===== src/rtl/bank_write_arbiter_pkg.sv =====
// Shared definitions for the spectrogram sample-memory write side.
// Contents:
//   - default widths and depth for the two-bank sample memory
//   - bank-select constants (also used by the readout FSM)
//   - write-side FSM state enum
//   - small helper returning the opposite bank
package bank_write_arbiter_pkg;

  localparam int DEFAULT_DATA_W = 16;
  localparam int DEFAULT_DEPTH  = 200;
  localparam int DEFAULT_IDX_W  = 8;
  localparam int DEFAULT_CNT_W  = 16;

  localparam logic BANK0 = 1'b0;
  localparam logic BANK1 = 1'b1;

  typedef enum logic [1:0] {
    IDLE  = 2'd0,
    WRITE = 2'd1,
    STALL = 2'd2
  } wr_state_e;

  function automatic logic other_bank(input logic b);
    return ~b;
  endfunction

endpackage


===== src/rtl/bank_write_arbiter_occupancy.sv =====
// bank_occupancy: two occupancy flags, one per memory bank.
// A flag is set when its bank is handed to readout and cleared when readout
// releases it. A set and a release of the same bank in one cycle keep the
// bank occupied.
// Ports:
//   clk, reset  - clock, synchronous active-high reset
//   set_en      - hand the bank selected by set_bank to readout
//   set_bank    - bank being handed over
//   release0/1  - readout finished with bank 0 / bank 1
//   occ         - registered occupancy flags, occ[b] for bank b
module bank_occupancy
  import bank_write_arbiter_pkg::*;
(
  input  logic       clk,
  input  logic       reset,
  input  logic       set_en,
  input  logic       set_bank,
  input  logic       release0,
  input  logic       release1,
  output logic [1:0] occ
);

  logic [1:0] occ_d;
  logic [1:0] occ_q;

  // Next occupancy: set has priority over release; releasing a free bank is a no-op.
  always_comb begin
    occ_d = occ_q;
    if (set_en && (set_bank == BANK0)) begin
      occ_d[0] = 1'b1;
    end else if (release0) begin
      occ_d[0] = 1'b0;
    end else begin
      occ_d[0] = occ_q[0];
    end
    if (set_en && (set_bank == BANK1)) begin
      occ_d[1] = 1'b1;
    end else if (release1) begin
      occ_d[1] = 1'b0;
    end else begin
      occ_d[1] = occ_q[1];
    end
  end

  // Occupancy flag register.
  always_ff @(posedge clk) begin
    if (reset) begin
      occ_q <= 2'b00;
    end else begin
      occ_q <= occ_d;
    end
  end

  assign occ = occ_q;

endmodule


===== src/rtl/bank_write_arbiter.sv =====
// bank_write_arbiter: write-side controller of the ping-pong spectrogram
// sample memory. Streams acquisition samples into the free bank, hands full or
// partially filled banks to the readout FSM and drops samples while both banks
// are occupied.
// Ports:
//   clk, reset             - clock, synchronous active-high reset
//   ae_active              - acoustic emission in progress (level)
//   sample_valid/data      - one-cycle sample strobe and its value
//   release_bank0/1        - readout finished with a bank (pulse)
//   we, wr_addr, wr_data   - registered memory write port, wr_addr = {bank, idx}
//   bank0_full/bank1_full  - pulse with the write that filled the bank
//   memorization_completed - pulse when an emission ends in a partial bank
//   idx_final              - last index written in that partial bank (held)
//   bank                   - current write bank
//   overflow, drop_cnt     - sticky drop flag and saturating drop counter
//   busy                   - FSM in WRITE or STALL
module bank_write_arbiter
  import bank_write_arbiter_pkg::*;
#(
  parameter int DATA_W = DEFAULT_DATA_W,
  parameter int DEPTH  = DEFAULT_DEPTH,
  parameter int IDX_W  = DEFAULT_IDX_W,
  parameter int CNT_W  = DEFAULT_CNT_W
) (
  input  logic              clk,
  input  logic              reset,
  input  logic              ae_active,
  input  logic              sample_valid,
  input  logic [DATA_W-1:0] sample_data,
  input  logic              release_bank0,
  input  logic              release_bank1,
  output logic              we,
  output logic [IDX_W:0]    wr_addr,
  output logic [DATA_W-1:0] wr_data,
  output logic              bank0_full,
  output logic              bank1_full,
  output logic              memorization_completed,
  output logic [IDX_W-1:0]  idx_final,
  output logic              bank,
  output logic              overflow,
  output logic [CNT_W-1:0]  drop_cnt,
  output logic              busy
);

  localparam logic [IDX_W-1:0] IDX_LAST = IDX_W'(DEPTH - 1);
  localparam logic [IDX_W-1:0] IDX_ZERO = {IDX_W{1'b0}};
  localparam logic [CNT_W-1:0] CNT_MAX  = {CNT_W{1'b1}};

  wr_state_e         state_q, state_d;
  logic              bank_q, bank_d;
  logic [IDX_W-1:0]  idx_q, idx_d;
  logic              we_q, we_d;
  logic [IDX_W:0]    wr_addr_q, wr_addr_d;
  logic [DATA_W-1:0] wr_data_q, wr_data_d;
  logic              bank0_full_q, bank0_full_d;
  logic              bank1_full_q, bank1_full_d;
  logic              mem_done_q, mem_done_d;
  logic [IDX_W-1:0]  idx_final_q, idx_final_d;
  logic              overflow_q, overflow_d;
  logic [CNT_W-1:0]  drop_cnt_q, drop_cnt_d;

  logic       accept_s;
  logic       full_s;
  logic       complete_s;
  logic       drop_s;
  logic [1:0] occ_s;
  logic [1:0] rel_s;
  logic       cur_free_s;
  logic       nxt_free_s;

  assign rel_s = {release_bank1, release_bank0};

  // A bank counts as free if it is unoccupied or being released this cycle,
  // so a release coinciding with a hand-over does not strand the FSM in STALL.
  assign cur_free_s = ~occ_s[bank_q] | rel_s[bank_q];
  assign nxt_free_s = ~occ_s[other_bank(bank_q)] | rel_s[other_bank(bank_q)];

  bank_occupancy u_occ (
    .clk      (clk),
    .reset    (reset),
    .set_en   (full_s | complete_s),
    .set_bank (bank_q),
    .release0 (release_bank0),
    .release1 (release_bank1),
    .occ      (occ_s)
  );

  // State and registered-output flops.
  always_ff @(posedge clk) begin
    if (reset) begin
      state_q      <= IDLE;
      bank_q       <= BANK0;
      idx_q        <= IDX_ZERO;
      we_q         <= 1'b0;
      wr_addr_q    <= {(IDX_W + 1){1'b0}};
      wr_data_q    <= {DATA_W{1'b0}};
      bank0_full_q <= 1'b0;
      bank1_full_q <= 1'b0;
      mem_done_q   <= 1'b0;
      idx_final_q  <= IDX_ZERO;
      overflow_q   <= 1'b0;
      drop_cnt_q   <= {CNT_W{1'b0}};
    end else begin
      state_q      <= state_d;
      bank_q       <= bank_d;
      idx_q        <= idx_d;
      we_q         <= we_d;
      wr_addr_q    <= wr_addr_d;
      wr_data_q    <= wr_data_d;
      bank0_full_q <= bank0_full_d;
      bank1_full_q <= bank1_full_d;
      mem_done_q   <= mem_done_d;
      idx_final_q  <= idx_final_d;
      overflow_q   <= overflow_d;
      drop_cnt_q   <= drop_cnt_d;
    end
  end

  // Next-state logic plus the per-cycle event strobes that drive the datapath.
  always_comb begin
    state_d    = state_q;
    accept_s   = 1'b0;
    full_s     = 1'b0;
    complete_s = 1'b0;
    drop_s     = 1'b0;
    case (state_q)
      IDLE: begin
        if (ae_active) begin
          state_d = cur_free_s ? WRITE : STALL;
        end else begin
          state_d = IDLE;
        end
      end
      WRITE: begin
        // A sample is taken before ae_active is looked at, so a full write
        // coinciding with the end of the emission is processed as full.
        if (sample_valid) begin
          accept_s = 1'b1;
          if (idx_q == IDX_LAST) begin
            full_s  = 1'b1;
            state_d = nxt_free_s ? WRITE : STALL;
          end else begin
            state_d = WRITE;
          end
        end else if (!ae_active) begin
          // idx = 0 here means the bank just switched on a full event.
          complete_s = (idx_q != IDX_ZERO);
          state_d    = IDLE;
        end else begin
          state_d = WRITE;
        end
      end
      STALL: begin
        drop_s = sample_valid;
        if (!ae_active) begin
          state_d = IDLE;
        end else if (cur_free_s) begin
          state_d = WRITE;
        end else begin
          state_d = STALL;
        end
      end
      default: begin
        state_d = IDLE;
      end
    endcase
  end

  // Datapath: write port, bank/index bookkeeping, handshake pulses, drop stats.
  always_comb begin
    bank_d       = bank_q;
    idx_d        = idx_q;
    we_d         = 1'b0;
    wr_addr_d    = wr_addr_q;
    wr_data_d    = wr_data_q;
    bank0_full_d = 1'b0;
    bank1_full_d = 1'b0;
    mem_done_d   = 1'b0;
    idx_final_d  = idx_final_q;
    overflow_d   = overflow_q;
    drop_cnt_d   = drop_cnt_q;

    if (accept_s) begin
      we_d      = 1'b1;
      wr_addr_d = {bank_q, idx_q};
      wr_data_d = sample_data;
      if (full_s) begin
        bank0_full_d = (bank_q == BANK0);
        bank1_full_d = (bank_q == BANK1);
        bank_d       = other_bank(bank_q);
        idx_d        = IDX_ZERO;
      end else begin
        idx_d = idx_q + IDX_W'(1);
      end
    end else if (complete_s) begin
      mem_done_d  = 1'b1;
      idx_final_d = idx_q - IDX_W'(1);
      bank_d      = other_bank(bank_q);
      idx_d       = IDX_ZERO;
    end else if ((state_q != WRITE) && (state_d == WRITE)) begin
      idx_d = IDX_ZERO;
    end else begin
      idx_d = idx_q;
    end

    if (drop_s) begin
      overflow_d = 1'b1;
      if (drop_cnt_q != CNT_MAX) begin
        drop_cnt_d = drop_cnt_q + CNT_W'(1);
      end else begin
        drop_cnt_d = drop_cnt_q;
      end
    end else begin
      overflow_d = overflow_q;
      drop_cnt_d = drop_cnt_q;
    end
  end

  // Output decode: ports follow the flops, busy is decoded from state.
  always_comb begin
    we                     = we_q;
    wr_addr                = wr_addr_q;
    wr_data                = wr_data_q;
    bank0_full             = bank0_full_q;
    bank1_full             = bank1_full_q;
    memorization_completed = mem_done_q;
    idx_final              = idx_final_q;
    bank                   = bank_q;
    overflow               = overflow_q;
    drop_cnt               = drop_cnt_q;
    case (state_q)
      WRITE:   busy = 1'b1;
      STALL:   busy = 1'b1;
      IDLE:    busy = 1'b0;
      default: busy = 1'b0;
    endcase
  end

endmodule


===== config.mk =====
export PLATFORM = asap7
export DESIGN_NAME = bank_write_arbiter
export DESIGN_NICKNAME = d
export VERILOG_FILES = /design/src/rtl/bank_write_arbiter_pkg.sv /design/src/rtl/bank_write_arbiter_occupancy.sv /design/src/rtl/bank_write_arbiter.sv
export SDC_FILE = /design/constraint.sdc
export NUM_CORES = 1
export LEC_CHECK = 0
export BUFFER_PORTS_ARGS = -buffer_cell BUFx3_ASAP7_75t_R
export CORE_MARGIN = 2.5
export CORE_UTILIZATION = 50
export CORNER = TC
export CTS_CLUSTER_DIAMETER = 50
export DETAILED_ROUTE_END_ITERATION = 7
export GPL_TIMING_DRIVEN = 0
export PLACE_DENSITY = 0.81
export SYNTH_ARGS = -nofsm -noshare
export SYNTH_HDL_FRONTEND = slang
export SYNTH_SLANG_ARGS = --single-unit

===== constraint.sdc =====
# times in ps, capacitances in fF
create_clock -name clk -period 280 [get_ports clk]
set_input_delay 28 -clock clk [delete_from_list [all_inputs] [get_ports clk]]
set_output_delay 28 -clock clk [all_outputs]
set_load 2 [all_outputs]

===== asap7_excerpts/config.mk =====
# Excerpt of asap7/config.mk
# The design's config.mk overrides what is set with ?=.
export DONT_USE_CELLS          = *x1p*_ASAP7* *xp*_ASAP7*
export DONT_USE_CELLS          += SDF* ICG*
export IO_PLACER_H             ?= M4
export IO_PLACER_V             ?= M5
export MIN_ROUTING_LAYER       ?= M2
export MIN_CLK_ROUTING_LAYER   ?= M4
export MAX_ROUTING_LAYER       ?= M7

===== asap7_excerpts/tech.lef =====
# Excerpt of asap7/lef/asap7_tech_1x_201209.lef
LAYER M1
  TYPE ROUTING ;
  DIRECTION VERTICAL ;
  PITCH 0.036 ;
  WIDTH 0.018 ;
END M1
LAYER M2
  TYPE ROUTING ;
  DIRECTION HORIZONTAL ;
  WIDTH 0.018 ;
  PITCH 0.045 0.036 ;
END M2
LAYER M3
  TYPE ROUTING ;
  DIRECTION VERTICAL ;
  PITCH 0.036 ;
  WIDTH 0.018 ;
END M3
LAYER M4
  TYPE ROUTING ;
  DIRECTION HORIZONTAL ;
  PITCH 0.048 ;
  WIDTH 0.024 ;
END M4
LAYER M5
  TYPE ROUTING ;
  DIRECTION VERTICAL ;
  PITCH 0.048 ;
  WIDTH 0.024 ;
END M5
LAYER M6
  TYPE ROUTING ;
  DIRECTION HORIZONTAL ;
  PITCH 0.064 ;
  WIDTH 0.032 ;
END M6
LAYER M7
  TYPE ROUTING ;
  DIRECTION VERTICAL ;
  PITCH 0.064 ;
  WIDTH 0.032 ;
  TYPE ROUTING ;
  DIRECTION VERTICAL ;
END M7
# Excerpt of asap7/lef/asap7sc7p5t_28_R_1x_220121a.lef
SITE asap7sc7p5t
  CLASS CORE ;
  SIZE 0.054 BY 0.270 ;
END asap7sc7p5t

===== asap7_excerpts/setRC.tcl =====
# Excerpt of asap7/setRC.tcl
# kohm/um and fF/um, for estimates until the routed wires are extracted.
set_layer_rc -layer M2 -resistance 4.62311E-02 -capacitance 1.84542E-01
set_layer_rc -layer M3 -resistance 3.63251E-02 -capacitance 1.53955E-01
set_layer_rc -layer M4 -resistance 2.03083E-02 -capacitance 1.89434E-01
set_layer_rc -layer M5 -resistance 1.93005E-02 -capacitance 1.71593E-01
set_layer_rc -layer M6 -resistance 1.18619E-02 -capacitance 1.76146E-01
set_layer_rc -layer M7 -resistance 1.25311E-02 -capacitance 1.47030E-01
set_wire_rc -signal -resistance 3.23151E-02 -capacitance 1.73323E-01
set_wire_rc -clock -resistance 5.13971E-02 -capacitance 1.44549E-01

===== asap7_excerpts/cells.lib =====
/* Excerpt of the cell library that the flow read, with its values unchanged. Cells: for some kinds
   of gate, the type with the most total area after synthesis of the first run. Some cells of the
   worst setup path after synthesis of the first run are included. Some of that path's arcs have
   their delay table, in full. Where several tables fit an arc's edges, the slowest sets its delay;
   tables that set no delay on this path are left out. The other tables are samples, cut to their
   first index points. Units and nominal conditions, the same in each file, are given once. Other
   cells, attributes and tables are omitted. */
/* asap7/lib/NLDM/asap7sc7p5t_AO_RVT_TT_nldm_211120.lib.gz */
library (asap7sc7p5t_AO_RVT_TT_nldm_211120) {
  delay_model : table_lookup;
  capacitive_load_unit (1,ff);
  leakage_power_unit : "1pW";
  time_unit : "1ps";
  voltage_unit : "1V";
  nom_temperature : 25;
  nom_voltage : 0.7;
  operating_conditions (PVT_0P7V_25C) {
    process : 1;
    temperature : 25;
    voltage : 0.7;
  }
  lu_table_template (delay_template_7x7_x1) {
    variable_1 : input_net_transition;
    variable_2 : total_output_net_capacitance;
  }
  cell (AOI221x1_ASAP7_75t_R) {
    area : 0.20412;
    pin (Y) {
      direction : output;
      function : "(!A1 * !B1 * !C) + (!A1 * !B2 * !C) + (!A2 * !B1 * !C) + (!A2 * !B2 * !C)";
      timing () {
        related_pin : "B1";
        timing_sense : negative_unate;
        timing_type : combinational;
        when : "(A1 * !A2 * B2 * !C)";
        cell_rise (delay_template_7x7_x1) {
          index_1 ("5, 10, 20, 40, 80, 160, 320");
          index_2 ("0.72, 1.44, 2.88, 5.76, 11.52, 23.04, 46.08");
          values ( \
            "13.1439, 17.3886, 25.7706, 42.4369, 75.6997, 142.181, 275.154", \
            "14.4422, 18.7248, 27.1468, 43.8217, 77.0849, 143.577, 276.554", \
            "16.8971, 21.2242, 29.6659, 46.4419, 79.7317, 146.247, 279.185", \
            "20.335, 25.5913, 34.7657, 51.5779, 84.9519, 151.461, 284.418", \
            "25.2162, 31.8179, 42.8867, 61.5111, 95.2678, 161.487, 294.938", \
            "31.1511, 39.8179, 54.1288, 77.3205, 115.116, 181.748, 314.451", \
            "37.993, 49.6024, 68.7499, 98.7858, 145.576, 222.551, 356.684" \
          );
        }
      }
    }
    pin (A1) {
      direction : input;
      capacitance : 0.882277;
    }
    pin (A2) {
      direction : input;
      capacitance : 0.835462;
    }
    pin (B1) {
      direction : input;
      capacitance : 0.88196;
    }
    pin (B2) {
      direction : input;
      capacitance : 0.841105;
    }
    pin (C) {
      direction : input;
      capacitance : 0.869254;
    }
  }
}
/* asap7/lib/NLDM/asap7sc7p5t_INVBUF_RVT_TT_nldm_220122.lib.gz */
library (asap7sc7p5t_INVBUF_RVT_TT_nldm_211120) {
  lu_table_template (delay_template_7x7_x1) {
    variable_1 : input_net_transition;
    variable_2 : total_output_net_capacitance;
  }
  cell (BUFx6f_ASAP7_75t_R) {
    area : 0.1458;
    pin (Y) {
      direction : output;
      function : "A";
      timing () {
        related_pin : "A";
        timing_sense : positive_unate;
        timing_type : combinational;
        cell_fall (delay_template_7x7_x1) {
          index_1 ("5, 10, 20, 40, 80, 160, 320");
          index_2 ("2.88, 5.76, 11.52, 23.04, 46.08, 92.16, 184.32");
          values ( \
            "15.8558, 18.1043, 21.8641, 28.5753, 41.4033, 66.7055, 117.228", \
            "17.6858, 19.9362, 23.7036, 30.4251, 43.2495, 68.5685, 119.083", \
            "21.2604, 23.4789, 27.2467, 33.9522, 46.7578, 72.028, 122.543", \
            "27.2737, 29.6023, 33.501, 40.2615, 53.0502, 78.4474, 128.971", \
            "35.5785, 38.1133, 42.1747, 49.1103, 61.9839, 87.2891, 137.748", \
            "46.8189, 49.6562, 54.0969, 61.3466, 74.2953, 99.6163, 150.213", \
            "62.2754, 65.5446, 70.569, 78.3292, 91.6669, 116.761, 167" \
          );
        }
      }
    }
    pin (A) {
      direction : input;
      capacitance : 1.20287;
    }
  }
  cell (INVx1_ASAP7_75t_R) {
    area : 0.04374;
    leakage_power () {
      value : 51.1588;
    }
    pin (Y) {
      direction : output;
      function : "!A";
    }
    pin (A) {
      direction : input;
      capacitance : 0.619928;
    }
  }
}
/* asap7/lib/NLDM/asap7sc7p5t_OA_RVT_TT_nldm_211120.lib.gz */
library (asap7sc7p5t_OA_RVT_TT_nldm_211120) {
  cell (OA211x2_ASAP7_75t_R) {
    area : 0.11664;
    leakage_power () {
      value : 158.446;
    }
    pin (Y) {
      direction : output;
      function : "(A1 * B * C) + (A2 * B * C)";
    }
    pin (A1) {
      direction : input;
      capacitance : 0.488092;
    }
    pin (A2) {
      direction : input;
      capacitance : 0.516908;
    }
    pin (B) {
      direction : input;
      capacitance : 0.393812;
    }
    pin (C) {
      direction : input;
      capacitance : 0.404454;
    }
  }
}
/* asap7/lib/NLDM/asap7sc7p5t_SEQ_RVT_TT_nldm_220123.lib */
library (asap7sc7p5t_SEQ_RVT_TT_nldm_220123) {
  power_lut_template (passive_power_template_7x1) {
    variable_1 : input_transition_time;
  }
  cell (DFFHQNx1_ASAP7_75t_R) {
    area : 0.2916;
    leakage_power () {
      value : 229.737;
    }
    pin (QN) {
      direction : output;
      function : "IQN";
    }
    pin (CLK) {
      direction : input;
      capacitance : 0.474736;
      internal_power () {
        when : "(!D * !QN)";
        fall_power (passive_power_template_7x1) {
          index_1 ("5, 10, 20");
          values ( \
            "0.573837, 0.570405, 0.564506" \
          );
        }
      }
    }
    pin (D) {
      direction : input;
      capacitance : 0.558822;
    }
    ff (IQN,IQNN) {
      clocked_on : "CLK";
      next_state : "!D";
    }
  }
}
/* asap7/lib/NLDM/asap7sc7p5t_SIMPLE_RVT_TT_nldm_211120.lib.gz */
library (asap7sc7p5t_SIMPLE_RVT_TT_nldm_211120) {
  lu_table_template (delay_template_7x7_x1) {
    variable_1 : input_net_transition;
    variable_2 : total_output_net_capacitance;
  }
  cell (OR3x1_ASAP7_75t_R) {
    area : 0.08748;
    leakage_power () {
      value : 98.7865;
    }
    pin (Y) {
      direction : output;
      function : "(A) + (B) + (C)";
    }
    pin (A) {
      direction : input;
      capacitance : 0.591509;
    }
    pin (B) {
      direction : input;
      capacitance : 0.553062;
    }
    pin (C) {
      direction : input;
      capacitance : 0.553348;
    }
  }
  cell (OR4x1_ASAP7_75t_R) {
    area : 0.10206;
    pin (Y) {
      direction : output;
      function : "(A) + (B) + (C) + (D)";
      timing () {
        related_pin : "C";
        timing_sense : positive_unate;
        timing_type : combinational;
        cell_fall (delay_template_7x7_x1) {
          index_1 ("5, 10, 20, 40, 80, 160, 320");
          index_2 ("0.72, 1.44, 2.88, 5.76, 11.52, 23.04, 46.08");
          values ( \
            "35.9731, 40.037, 46.6531, 57.6871, 77.3839, 115.103, 189.812", \
            "37.0221, 41.0928, 47.6996, 58.7343, 78.4318, 116.153, 190.878", \
            "39.0437, 43.1296, 49.7185, 60.7637, 80.4681, 118.192, 192.902", \
            "42.902, 46.9748, 53.553, 64.5761, 84.3151, 121.999, 196.723", \
            "48.9047, 53.1594, 59.9944, 71.2785, 91.1183, 128.847, 203.599", \
            "57.799, 62.252, 69.3914, 80.9664, 101.113, 139.253, 214.079", \
            "72.4638, 77.395, 85.0351, 97.0847, 117.632, 155.857, 231.049" \
          );
        }
      }
    }
    pin (A) {
      direction : input;
      capacitance : 0.596175;
    }
    pin (B) {
      direction : input;
      capacitance : 0.551855;
    }
    pin (C) {
      direction : input;
      capacitance : 0.547777;
    }
    pin (D) {
      direction : input;
      capacitance : 0.567232;
    }
  }
}

Word-level counts from Yosys, hierarchy flattened
Index checks and enable logic that the tools add are counted.
W data, S select, Z words.
- flip-flop bits (word level): 67
- latch bits: 0
- bits in writable memories: 0
- ROM bits: 0
- memories kept: 0
- add/subtract/negate cells: 3
- $mul: 0
- divide/modulo/power cells: 0
- magnitude comparators: 2
- equality and inequality tests: 7
- shift operators: 0
- mux-type cells: 38
- bitwise logic cells: 8
- reductions and logical operators: 16
- operators by type and width (operator ; number):
    $mux W8 ; 4
    $mux W1 ; 28
    $add A16 B1 Y16 const B ; 1
    $ne A16 B16 Y1 const B ; 1
    $mux W2 ; 5
    $add A8 B1 Y8 const B ; 1
    $eq A8 B8 Y1 const B ; 1
    $reduce_bool A8 Y1 ; 1
    $sub A8 B1 Y8 const B ; 1
    $reduce_and A2 Y1 ; 3
    $reduce_bool A2 Y1 ; 3
    $reduce_or A2 Y1 ; 3
    $not A1 Y1 ; 5
    $eq A2 B1 Y1 const B ; 2
    $lt A1 B2 Y1 const B ; 2
    $ne A2 B1 Y1 const B ; 2
    $pmux W2 S2 ; 1
    $logic_and A1 B1 Y1 ; 3
    $or A1 B1 Y1 ; 3
    $reduce_bool A3 Y1 ; 1
    $reduce_or A3 Y1 ; 1
    $eq A2 B2 Y1 const B ; 1
    $logic_not A2 Y1 ; 1

Longest topological paths before layout
Gate-level depths: netlist of the first run.
- depth in word-level cells: 14
- mapped depth: 8
- gate-level depth less buffers: 5

Cells and area by module
From an unflattened synthesis of the first run, not the netlist that was laid out.
- cells, all modules: 363
- area total of the unflattened synthesis: 45.533 um^2
- by module, submodules not included (module ; times used ; cells an instance ; area an instance (um^2) ; sequential area each (um^2)):
    bank_write_arbiter ; 1 ; 353 ; 44.207 ; 18.954
    bank_occupancy ; 1 ; 10 ; 1.327 ; 0.583

Worst setup path before layout of the first run
Ideal clock, no wire load.
- path type: register to register
- from: reg drop_cnt_q[0] (netlist: drop_cnt[0])
- to: reg drop_cnt_q[12] (netlist: drop_cnt[12])
- library setup time: 21.2 ps
- arrival time: 268.9 ps
- required time: 258.8 ps
- slack: -10.1 ps
- stages on the path, launching flop included: 8
- buffers on the path: 2
- period minus slack after synthesis: 290.1 ps
- path through: DFFHQNx1 -> BUFx6f -> OR5x1 -> BUFx6f -> OR3x1 -> OR4x1 -> OR3x1 -> AOI221x1
- longest elaborated chain between the ends: 2
- elaborated cells on any way between the ends: 3
- classes of those cells: add/sub: 1; eq/ne: 1; reduce/logical: 1
- RTL lines (what ; line ; source):
    start: declaration ; bank_write_arbiter.sv:60 ; logic [CNT_W-1:0] drop_cnt_q, drop_cnt_d;
    start signal: assignment ; bank_write_arbiter.sv:102 ; drop_cnt_q <= {CNT_W{1'b0}};
    start signal: assignment ; bank_write_arbiter.sv:115 ; drop_cnt_q <= drop_cnt_d;
    parallel branches: the longest is 2 deep, another holds $add A16 B1 Y16 ; -- ;
Several ways; the timed one is not identified.
A chain may end at the register's enable or synchronous reset.

Worst setup path in the final report of the first run
- from: reg drop_cnt_q[3] (netlist: drop_cnt[3])
- to: reg drop_cnt_q[12] (netlist: drop_cnt[12])
Same word-level chain as after synthesis.

Use of the excerpt's cells after synthesis of the first run
- cells by type (cell type ; number ; area (um^2)):
    DFFHQNx1 ; 67 ; 19.537
    OA211x2 ; 30 ; 3.499
    INVx1 ; 68 ; 2.974
    OR3x1 ; 22 ; 1.925
    AOI221x1 ; 3 ; 0.612
    OR4x1 ; 5 ; 0.510
    BUFx6f ; 2 ; 0.292
    other types (29) ; 163 ; 16.330
    all cells ; 360 ; 45.679

Worst setup path after synthesis of the first run, arc by arc
Ideal clock, no wire load.
- path type: register to register
- clock arrival at the launching flip-flop: 0.0 ps
- arc by arc (cell type ; pins ; transitions ; input transition (ps) ; load (fF) ; cell delay (ps)):
    DFFHQNx1 ; CLK->QN ; rise->fall ; 0.0 ; 1.20 ; 47.2
    BUFx6f ; A->Y ; fall->fall ; 22.9 ; 4.99 ; 23.8
    OR5x1 ; A->Y ; fall->fall ; 10.7 ; 1.20 ; 40.8
    BUFx6f ; A->Y ; fall->fall ; 19.9 ; 5.04 ; 22.9
    OR3x1 ; B->Y ; fall->fall ; 10.6 ; 1.67 ; 33.2
    OR4x1 ; C->Y ; fall->fall ; 19.0 ; 2.88 ; 49.5
    OR3x1 ; C->Y ; fall->fall ; 28.9 ; 1.42 ; 36.3
    AOI221x1 ; B1->Y ; fall->rise ; 17.2 ; 0.56 ; 15.2
- arrival time: 268.9 ps
- required time: 258.8 ps
- slack: -10.1 ps

==> results of run 1 <==
-- path summary, 6_finish.rpt --
path            startpoint  slack (ps)            to  cells after the start
min reg2reg       overflow          56      overflow                      1
max            drop_cnt[3]         -15  drop_cnt[12]                      6
min          release_bank1           3  u_occ.occ[1]                      4
max reg2reg    drop_cnt[3]         -15  drop_cnt[12]                      6
-- sequential cells by signal, indices dropped and copies added (netlist names) --
signal / cells
idx_final: 8
wr_addr: 9
wr_data: 16
bank0_full: 1
memorization_completed: 1
u_occ.occ: 2
idx_q: 8
overflow: 1
bank: 1
we: 1
state_q: 2
bank1_full: 1
drop_cnt: 16
-- worst max-delay path, stage by stage (launching register included) --
cell and delay (ps):
DFFHQNx1 65, OR5x1 49, BUFx6f 22, OR3x1 35, OR4x1 51, OR3x1 38, AOI221x1 16
-- placed cells by master, fill, tap and decap left out, types with 2 or more instances in the layout --
| cell type | Yosys | routed |
|---|---|---|
| AND2x2 | 11 | 11 |
| AND3x1 | 13 | 13 |
| AND4x1 | 3 | 2 |
| AND5x1 | 2 | 2 |
| AO21x1 | 11 | 10 |
| AO221x1 | 2 | 2 |
| AOI21x1 | 8 | 8 |
| AOI221x1 | 3 | 3 |
| BUFx10 | 0 | 2 |
| BUFx2 | 17 | 30 |
| BUFx24 | 0 | 3 |
| BUFx3 | 1 | 89 |
| BUFx6f | 2 | 4 |
| DFFHQNx1 | 67 | 67 |
| INVx1 | 68 | 68 |
| INVx3 | 0 | 2 |
| NAND2x1 | 14 | 13 |
| NOR2x1 | 13 | 13 |
| NOR3x1 | 3 | 3 |
| OA211x2 | 30 | 30 |
| OA21x2 | 14 | 14 |
| OAI21x1 | 9 | 9 |
| OR2x2 | 21 | 21 |
| OR2x4 | 2 | 2 |
| OR3x1 | 22 | 22 |
| OR4x1 | 5 | 5 |
| OR5x1 | 2 | 2 |
| XNOR2x2 | 6 | 6 |
-- cell families after synthesis --
| family | after synthesis | synth area share [%] |
|---|---|---|
| flops | 67 | 42.77 |
| xor+xnor | 7 | 2.458 |
| buf+inv | 90 | 10.53 |
| simple gates | 114 | 23.27 |
| compound gates | 82 | 20.97 |
-- cell type report --
class,count,area [um^2],share of cell area (%)
tap,68,1.983,3.386
clock buffer,14,2.377,4.058
sequential,67,19.54,33.36
inverter,68,2.974,5.078
multi-input combinational,203,21.43,36.59
clock inverter,2,0.1458,0.2489
buffer,21,1.764,3.012
timing repair buffer,95,8.354,14.26
-- power by group --
| part | leakage (nW) | total, mW | switching, mW | internal (mW) |
|---|---|---|---|---|
| Clock | 3.53 | 0.278 | 0.107 | 0.171 |
| Sequential | 14.8 | 0.294 | 0.00249 | 0.292 |
| Combinational | 45.1 | 0.0694 | 0.0336 | 0.0358 |
-- routing by layer --
layer  routed length [um]  part of all wire, %  up-vias
M1                      -                    -     1405
M7                      0                    0        -
M6                      0                    0        0
M5                     47                  4.5        0
M2                    399                   38     1785
M3                    485                   47      207
M4                    104                   10       51
-- stage by stage --
step	worst slack (ps)	cell area (um^2)	util, %
after floorplan	-8.097	45.68	-
after global placement	-17.07	54.31	62.25
after detailed placement	-18.85	54.31	62.25
after CTS	-22.06	57.80	66.24
after global routing	-20.16	58.57	67.13
final	-14.99	58.57	67.13
-- repair_timing --
| action | 4_1_cts | 5_1_grt |
|---|---|---|
| pin swaps | 10 | 5 |
| endpoints found under the hold margin | 9 | 1 |
| gates resized for setup | 5 | 1 |
| endpoints found under the setup margin | 9 | 27 |
| setup buffers | 5 | 9 |
| hold buffers | 4 | 1 |
==> flow_metrics.tcl, run 1 <==
set metrics [dict create \
    clkLatencyLatePin_ps 64 \
    place.gp.congestion 0.5398 \
    row_count 34 \
    worstMarginPinSlew_ps 63.50 \
    synthesis.area_um2 45.68 \
    end_kind "flop" \
    drive_gt1_share_pct 47.87 \
    vias 3448 \
    clock-sinks 67 \
    setup_ws_ps -14.99 \
    timing.hold.ws_ps 3.261 \
    period_needed_ps 295.0 \
    syn_inst 360 \
    n_antenna_cell 0 \
    synthTopCellsByCount "INVx1, DFFHQNx1, OA211x2, OR3x1, OR2x2" \
    yosys_most_used_dff "DFFHQNx1" \
    fin_setup_tns_ps -28.70 \
    violations "negative setup slack" \
    grt_use_m4_pct 2.123 \
    fill_cells 463 \
    synth.avg_cell_area_um2 0.1269 \
    numCtsBuffers 9 \
    grt_util_all_layers_pct 5.873 \
    async_reset_ff_share_pct 0 \
    wirelength_um 1037 \
    grt_max_degree 13 \
    via_per_inst 6.409 \
    relSlewSlack_pct 80.16 \
    gr-total-overflow 0 \
    grt-busiest-layer "M2" \
    total_power_uw 641.5 \
    ys_seq_area_share_pct 42.77 \
    clk_path_buf_depth 2 \
    yosys_warnings 1 \
    power_density_nw_per_um2 10950 \
    crit_fanout 5 \
    yosysUniqueCellTypes 36 \
    instances_no_fill 538 \
    start_kind "flop" \
    setup_violations 3 \
    grt_pass1_wl_um 1612 \
    max-cap-violations 0 \
    drt_iter0_drc 74 \
    cp_data_arrival_time_ps 343 \
    status "finished, violations left" \
    avgRoutedWirePerCell_um 1.928 \
    synth.area.top_cells "DFFHQNx1, OA211x2, INVx1" \
    finalMaxSlewViolations 0 \
    skew_ps 6.882 \
    htree_levels 3 \
    port_buffers 76 \
    first_pass_iters 4 \
    fp.dieW_um 14.56 \
    placedCellCount 504 \
    dp_hpwl_um 806.8 \
    rsz0062_at_grt "true" \
    initial_core_util_pct 52.36 \
    hp-class "primary input to flop" \
    clock-root-buffer "BUFx2" \
    peakVddDrop_mv 5.232 \
    ant_nets 0 \
    coreArea_um2 87.25 \
    leakagePower_nw 63.39 \
    areaGrowthSynthToFinish_pct 28.22 \
    path_class "flop to flop" \
    synth-seq-cells 67 \
    ios 78 \
    yosysMostFrequentCell "INVx1" \
    fmax_mhz 3390 \
    final_nets 487 \
    grt_pass1_vias 3171 \
    synth_top_area_cell "DFFHQNx1" \
    drc 0 \
    m3_usage_pct 11.52 \
    final-hold-violation-count 0 \
    use_m2_pct 12.55 \
    fin_crit_sh_pct 105.4 \
    cts_tree "done" \
    cp.required_ps 328 \
    die_area_um2 211.9 \
    synth_top_cell_area_share_pct 42.77 \
    clkSlewWorstSetupHoldPaths_ps 38 \
    fp.dieH_um 14.56 \
    synthesis.nets 382 \
]
Note: power is estimated with default switching activity, not from simulation.
==> run 2: changes to the inputs <==
--- a/config.mk
+++ b/config.mk
@@ -15,4 +15,6 @@
 export PLACE_DENSITY = 0.81
 export SYNTH_ARGS = -nofsm -noshare
 export SYNTH_HDL_FRONTEND = slang
+export SYNTH_HIERARCHICAL = 1
+export SYNTH_MINIMUM_KEEP_SIZE = 0
 export SYNTH_SLANG_ARGS = --single-unit
==> run 2 against run 1 <==
  * Final cell count rose by 2.0%
  * The flow still finishes with violations (negative setup slack)
  * Highest routed layer unchanged
  * Synthesized cell count rose by 0.83%
  * Clock skew down 1.3 ps
  * Sequential power is essentially flat
  * Critical path depth did not move
  * Largest cell class unchanged
  * Utilization increased by 0.23 points
  * Largest power group unchanged
  * Die area shrank 0.22%
  * Sequential cell count is the same
==> flow_metrics.tcl, run 2 <==
set metrics [dict create \
    first_pass_iters 4 \
    skew_ps 5.598 \
    power_frac_seq_pct 48.1 \
    synth_top_area_cell "DFFHQNx1" \
    gr-total-overflow 0 \
    worstMarginPinSlew_ps 65.81 \
    yosysMostFrequentCell "INVx1" \
    dp_hpwl_um 790.7 \
    max-cap-violations 0 \
    instances_no_fill 549 \
    clkPwrFrac_pct 40.8 \
    total_power_uw 612.6 \
    finalInstanceArea_um2 58.77 \
    setup_ws_ps -0.5682 \
    clock-root-buffer "BUFx2" \
    routed-wl-m3_um 457 \
    hp-class "primary input to flop" \
    crit_fanout 7 \
    coreArea_um2 87.25 \
    fin_setup_tns_ps -0.5682 \
    clk_path_buf_depth 2 \
    ys_seq_area_share_pct 42.91 \
    yosysUniqueCellTypes 32 \
    postLayoutCoreUtil_pct 67.36 \
    n_antenna_cell 0 \
    clock-sinks 67 \
    drive_gt1_share_pct 49.69 \
    hold_start "sample_data[5]" \
    p_int_uw 469.2 \
    status "finished, violations left" \
    reg2reg_from "drop_cnt[3]" \
    synthesis.nets 385 \
    place.gp.congestion 0.5425 \
    path_class "flop to flop" \
    syn_inst 363 \
    drt_iter0_drc 75 \
    violations "negative setup slack" \
    fp.dieW_um 14.54 \
    start_kind "flop" \
    synth_top_cell_area_share_pct 42.91 \
    place_area_um2 54.25 \
    reg2reg_depth 6 \
    synthTopCellsByCount "INVx1, DFFHQNx1, OA211x2, AND3x1, BUFx2" \
    synthesis.area_um2 45.53 \
    placedCellCount 508 \
    final_nets 498 \
    fin_crit_sh_pct 100.2 \
    async_reset_ff_share_pct 0 \
    ant_nets 0 \
    htree_levels 3 \
    peakVddDrop_mv 3.498 \
    rsz0062_at_grt "true" \
    cts_tree "done" \
    relSlewSlack_pct 79.43 \
    timing.hold.ws_ps 10.70 \
    wl_m4_um 162 \
    setup_violations 1 \
    synth-seq-cells 67 \
    r2r_slack_ps -0.6 \
    vias 3543 \
    initial_core_util_pct 52.19 \
    grt_util_all_layers_pct 5.761 \
    cp.required_ps 333 \
    clkSlewWorstSetupHoldPaths_ps 36 \
    power_density_nw_per_um2 10420 \
    min_path_cells 3 \
    die_area_um2 211.5 \
    row_count 34 \
    final_common_cell "BUFx3" \
    period_needed_ps 280.6 \
    layout_common_cells "BUFx3, INVx1, DFFHQNx1" \
    hold_end "wr_data[5]" \
    wirelength_um 1027 \
    p_sw_uw 143.3 \
    cp_data_arrival_time_ps 333 \
    grt_pass1_vias 3255 \
    areaGrowthSynthToFinish_pct 29.08 \
    synth.avg_cell_area_um2 0.1254 \
    yosys_warnings 33 \
    grt_max_degree 13 \
    p_sw_share_pct 23.39 \
    grt_pass1_wl_um 1588 \
    fp.dieH_um 14.54 \
    synth.area.top_cells "DFFHQNx1, OA211x2, INVx1" \
    via_per_inst 6.454 \
    numCtsBuffers 9 \
    final-hold-violation-count 0 \
    r2r-end "drop_cnt[13]" \
    comb_power_share_pct 11.1 \
    port_buffers 77 \
    avgRoutedWirePerCell_um 1.871 \
    leakagePower_nw 64.33 \
    end_kind "flop" \
    ios 78 \
    fmax_mhz 3564 \
    finalMaxSlewViolations 0 \
    clkLatencyLatePin_ps 64 \
    dp_slack_ps -15.92 \
    drc 0 \
    drt-m2-wl_um 366 \
    yosys_most_used_dff "DFFHQNx1" \
]
-- run 2: power groups by stage --
stage	combinational [mW]	clock [mW]	sequential (mW)
2_1_floorplan	0.0404	0	0.307
3_3_place_gp	0.0641	0	0.308
3_5_place_dp	0.0646	0	0.308
4_1_cts	0.0681	0.252	0.295
5_1_grt	0.0720	0.261	0.295
6_report	0.0681	0.250	0.295
-- run 2: cells by family after synthesis --
| family | count (synthesis) | synth area share, % |
|---|---|---|
| AOI/OAI and AO/OA | 84 | 20.85 |
| xor gates and xnor gates | 9 | 3.202 |
| buffers and inverters | 93 | 10.60 |
| DFF | 67 | 42.91 |
| and+or+nand+nor | 110 | 22.45 |
-- run 2: worst max-delay path by stage --
stage           startpoint           end  slack, ps
2_1_floorplan  drop_cnt[3]  drop_cnt[13]       -0.7
3_3_place_gp      idx_q[2]      idx_q[4]        -14
3_5_place_dp      idx_q[2]      idx_q[4]        -16
4_1_cts           idx_q[1]      idx_q[7]       0.05
5_1_grt        drop_cnt[4]  drop_cnt[13]         -5
6_report       drop_cnt[3]  drop_cnt[13]       -0.6
-- run 2: area by class of cell --
type / count / area (um^2)
fillers: 450 / 28.47
multi-input cells: 203 / 21.35
flip-flops and latches: 67 / 19.54
repair buffers: 102 / 8.792
inverters: 71 / 3.149
clock buffers: 14 / 2.056
well taps: 68 / 1.983
plain buffers: 22 / 1.720
clock inverters: 2 / 0.1895
-- run 2: routing by layer --
layer  vias up  GRT usage, %  part of all wire (%)
M5           0         1.612                   3.9
M4          40         4.488                    16
M2        1851         11.55                    36
M1        1435             -                     -
M3         217         10.64                    44
M6           0             0                     0
M7           -             0                     0
-- run 2: worst max-delay path, stage by stage, from the launching register on --
cell and delay, ps:
DFFHQNx1 60, OR5x1 53, BUFx6f 23, OR3x1 30
OR5x1 56, OAI21x1 18, AND3x2 29
-- run 2: repair_timing --
action                     in CTS  in global routing
pin swaps                       0                  1
setup buffers                   6                 10
gates resized for setup         4                  5
hold buffers                    7                  2
hold endpoints to repair        3                  2
setup endpoints to repair      21                 13
==> run 3: changes to the inputs <==
--- a/config.mk
+++ b/config.mk
@@ -6,13 +6,16 @@
 export NUM_CORES = 1
 export LEC_CHECK = 0
 export BUFFER_PORTS_ARGS = -buffer_cell BUFx3_ASAP7_75t_R
+export CELL_PAD_IN_SITES_DETAIL_PLACEMENT = 1
+export CELL_PAD_IN_SITES_GLOBAL_PLACEMENT = 1
 export CORE_MARGIN = 2.5
-export CORE_UTILIZATION = 50
+export CORE_UTILIZATION = 38
 export CORNER = TC
 export CTS_CLUSTER_DIAMETER = 50
 export DETAILED_ROUTE_END_ITERATION = 7
 export GPL_TIMING_DRIVEN = 0
-export PLACE_DENSITY = 0.81
+export PLACE_DENSITY = 0.8
+export SKIP_CTS_REPAIR_TIMING = 1
 export SYNTH_ARGS = -nofsm -noshare
 export SYNTH_HDL_FRONTEND = slang
 export SYNTH_HIERARCHICAL = 1
==> run 3 against run 2 <==
  * The flow still finishes with violations (negative setup slack)
  * Clock power is 8.0% lower
  * Critical path depth stayed put
  * Sequential cell count stayed put
  * Sequential share of layout area is 0.58 points higher
  * Routed wire length is 9.3% higher
  * Hold slack worse by 5.0 ps
  * Sequential power hardly changed
  * Global-route usage is 0.49 points lower
  * Clock skew is 1.7 ps lower
  * Setup slack worse by 5.7 ps
  * Register-to-register slack worse by 6 ps
==> flow_metrics.tcl, run 3 (synthesis results as in run 2) <==
set metrics [dict create \
    status "finished, violations left" \
    violations "negative setup slack" \
    drc 0 \
    cts_tree "done" \
    areaGrowthSynthToFinish_pct 26.87 \
    numCtsBuffers 9 \
    fp.dieH_um 15.95 \
    layout_common_cells "BUFx3, INVx1, DFFHQNx1" \
    fp.dieW_um 15.95 \
    placedCellCount 518 \
    final-hold-violation-count 0 \
    leakagePower_nw 62.02 \
    relSlewSlack_pct 79.80 \
    fin_crit_sh_pct 102.2 \
    cp.required_ps 331 \
    row_count 39 \
    r2r_slack_ps -6 \
    routed-wl-m3_um 512 \
    first_pass_iters 3 \
    finalInstanceArea_um2 57.77 \
    setup_ws_ps -6.297 \
    grt_pass1_vias 3303 \
    p_sw_uw 139.0 \
    final_common_cell "BUFx3" \
    drive_gt1_share_pct 48.08 \
    place_area_um2 54.54 \
    clk_path_buf_depth 2 \
    initial_core_util_pct 39.64 \
    place.gp.congestion 0.5234 \
    crit_top_cell "OR5x1" \
    skew_ps 3.853 \
    cpPeakStageDelay_ps 64 \
    period_needed_ps 286.3 \
    wirelength_um 1122 \
    rsz0062_at_grt "true" \
    hp-class "primary input to flop" \
    end_kind "flop" \
    final_nets 485 \
    clkLatencyLatePin_ps 62 \
    peakVddDrop_mv 5.786 \
    dp_slack_ps -17.39 \
    clock-sinks 67 \
    p_int_uw 453.5 \
    vias 3481 \
    dp_hpwl_um 882.7 \
    wl_m4_um 138 \
    clkSlewWorstSetupHoldPaths_ps 22 \
    gr-total-overflow 0 \
    ff_latch_area_um2 19.54 \
    crit_fanout 7 \
    cp_cell_sequence "OR5x1, BUFx6f, OR3x1, OR5x1, OAI21x1, AND3x2" \
    drt_iter0_drc 76 \
    power_frac_seq_pct 49.9 \
    drt-m2-wl_um 410 \
    multi_input_area_um2 21.29 \
    port_buffers 77 \
    via_per_inst 6.375 \
    dr.max_layer_used "M5" \
    grt_max_degree 12 \
    path_class "flop to flop" \
    grt_pass1_wl_um 1672 \
    grt_util_all_layers_pct 5.275 \
    htree_levels 3 \
    n_antenna_cell 0 \
    cp_data_arrival_time_ps 337 \
    worst_path_max_delay_cell "DFFHQNx1" \
    fmax_mhz 3493 \
    clkPwrFrac_pct 38.8 \
    postLayoutCoreUtil_pct 50.29 \
    clock-root-buffer "BUFx4" \
    avgRoutedWirePerCell_um 2.055 \
    setup_violations 2 \
    die_area_um2 254.3 \
    fill_cells 821 \
    ant_nets 0 \
    p_sw_share_pct 23.46 \
    instances_no_fill 546 \
    coreArea_um2 114.9 \
    start_kind "flop" \
    comb_power_share_pct 11.3 \
    power_density_nw_per_um2 10260 \
    worstMarginPinSlew_ps 64.63 \
    ios 78 \
    max-cap-violations 0 \
    finalMaxSlewViolations 0 \
]
## run 3: changes by cell type in the layout (fill, tap and decap cells not counted), sizes merged
cell	delta
BUF	-13
## run 3: worst max-delay path, delay by kind of cell, from the launching register on
family | cells | cell delay (ps)
and+or+nand+nor | 4 | 169
DFF | 1 | 64
buffers and inverters | 1 | 23
AOI/OAI and AO/OA | 1 | 17
## run 3: final timing paths
kind,from,cells past startpoint,endpoint
max,drop_cnt[3],6,drop_cnt[13]
min,release_bank0,4,u_occ/occ[0]
max reg2reg,drop_cnt[3],6,drop_cnt[13]
min reg2reg,overflow,1,overflow
## run 3: area by class of cell
type                    instances  share of cell area, %
repair buffers                 89                  13.38
inverters                      71                  5.452
plain buffers                  22                  3.079
multi-input cells             203                  36.85
flip-flops and latches         67                  33.82
well taps                      78                  3.937
clock inverters                 2                 0.2524
clock buffers                  14                  3.231
## run 3: layer usage
metal / vias to the layer above / track usage, %
M1: 1409 / -
M2: 1852 / 10.28
M3: 164 / 9.749
M4: 56 / 3.539
M5: 0 / 2.454
M6: 0 / 0
M7: - / 0
## run 3: through the flow
step,power [mW],hold WS (ps),setup TNS (ps)
2_1_floorplan,0.3478,23.96,-0.6603
3_3_place_gp,0.3726,44.41,-123.6
3_5_place_dp,0.3734,44.62,-155.3
4_1_cts,0.5960,-26.59,-120.1
5_1_grt,0.6094,3.272,-35.06
6_report,0.5926,5.692,-6.929
## run 3: power by group through the flow
stage / sequential (mW) / combinational [mW] / clock, mW
6_report: 0.296 / 0.0668 / 0.230
5_1_grt: 0.296 / 0.0705 / 0.243
4_1_cts: 0.296 / 0.0659 / 0.234
3_5_place_dp: 0.308 / 0.0655 / 0
3_3_place_gp: 0.308 / 0.0649 / 0
2_1_floorplan: 0.307 / 0.0404 / 0
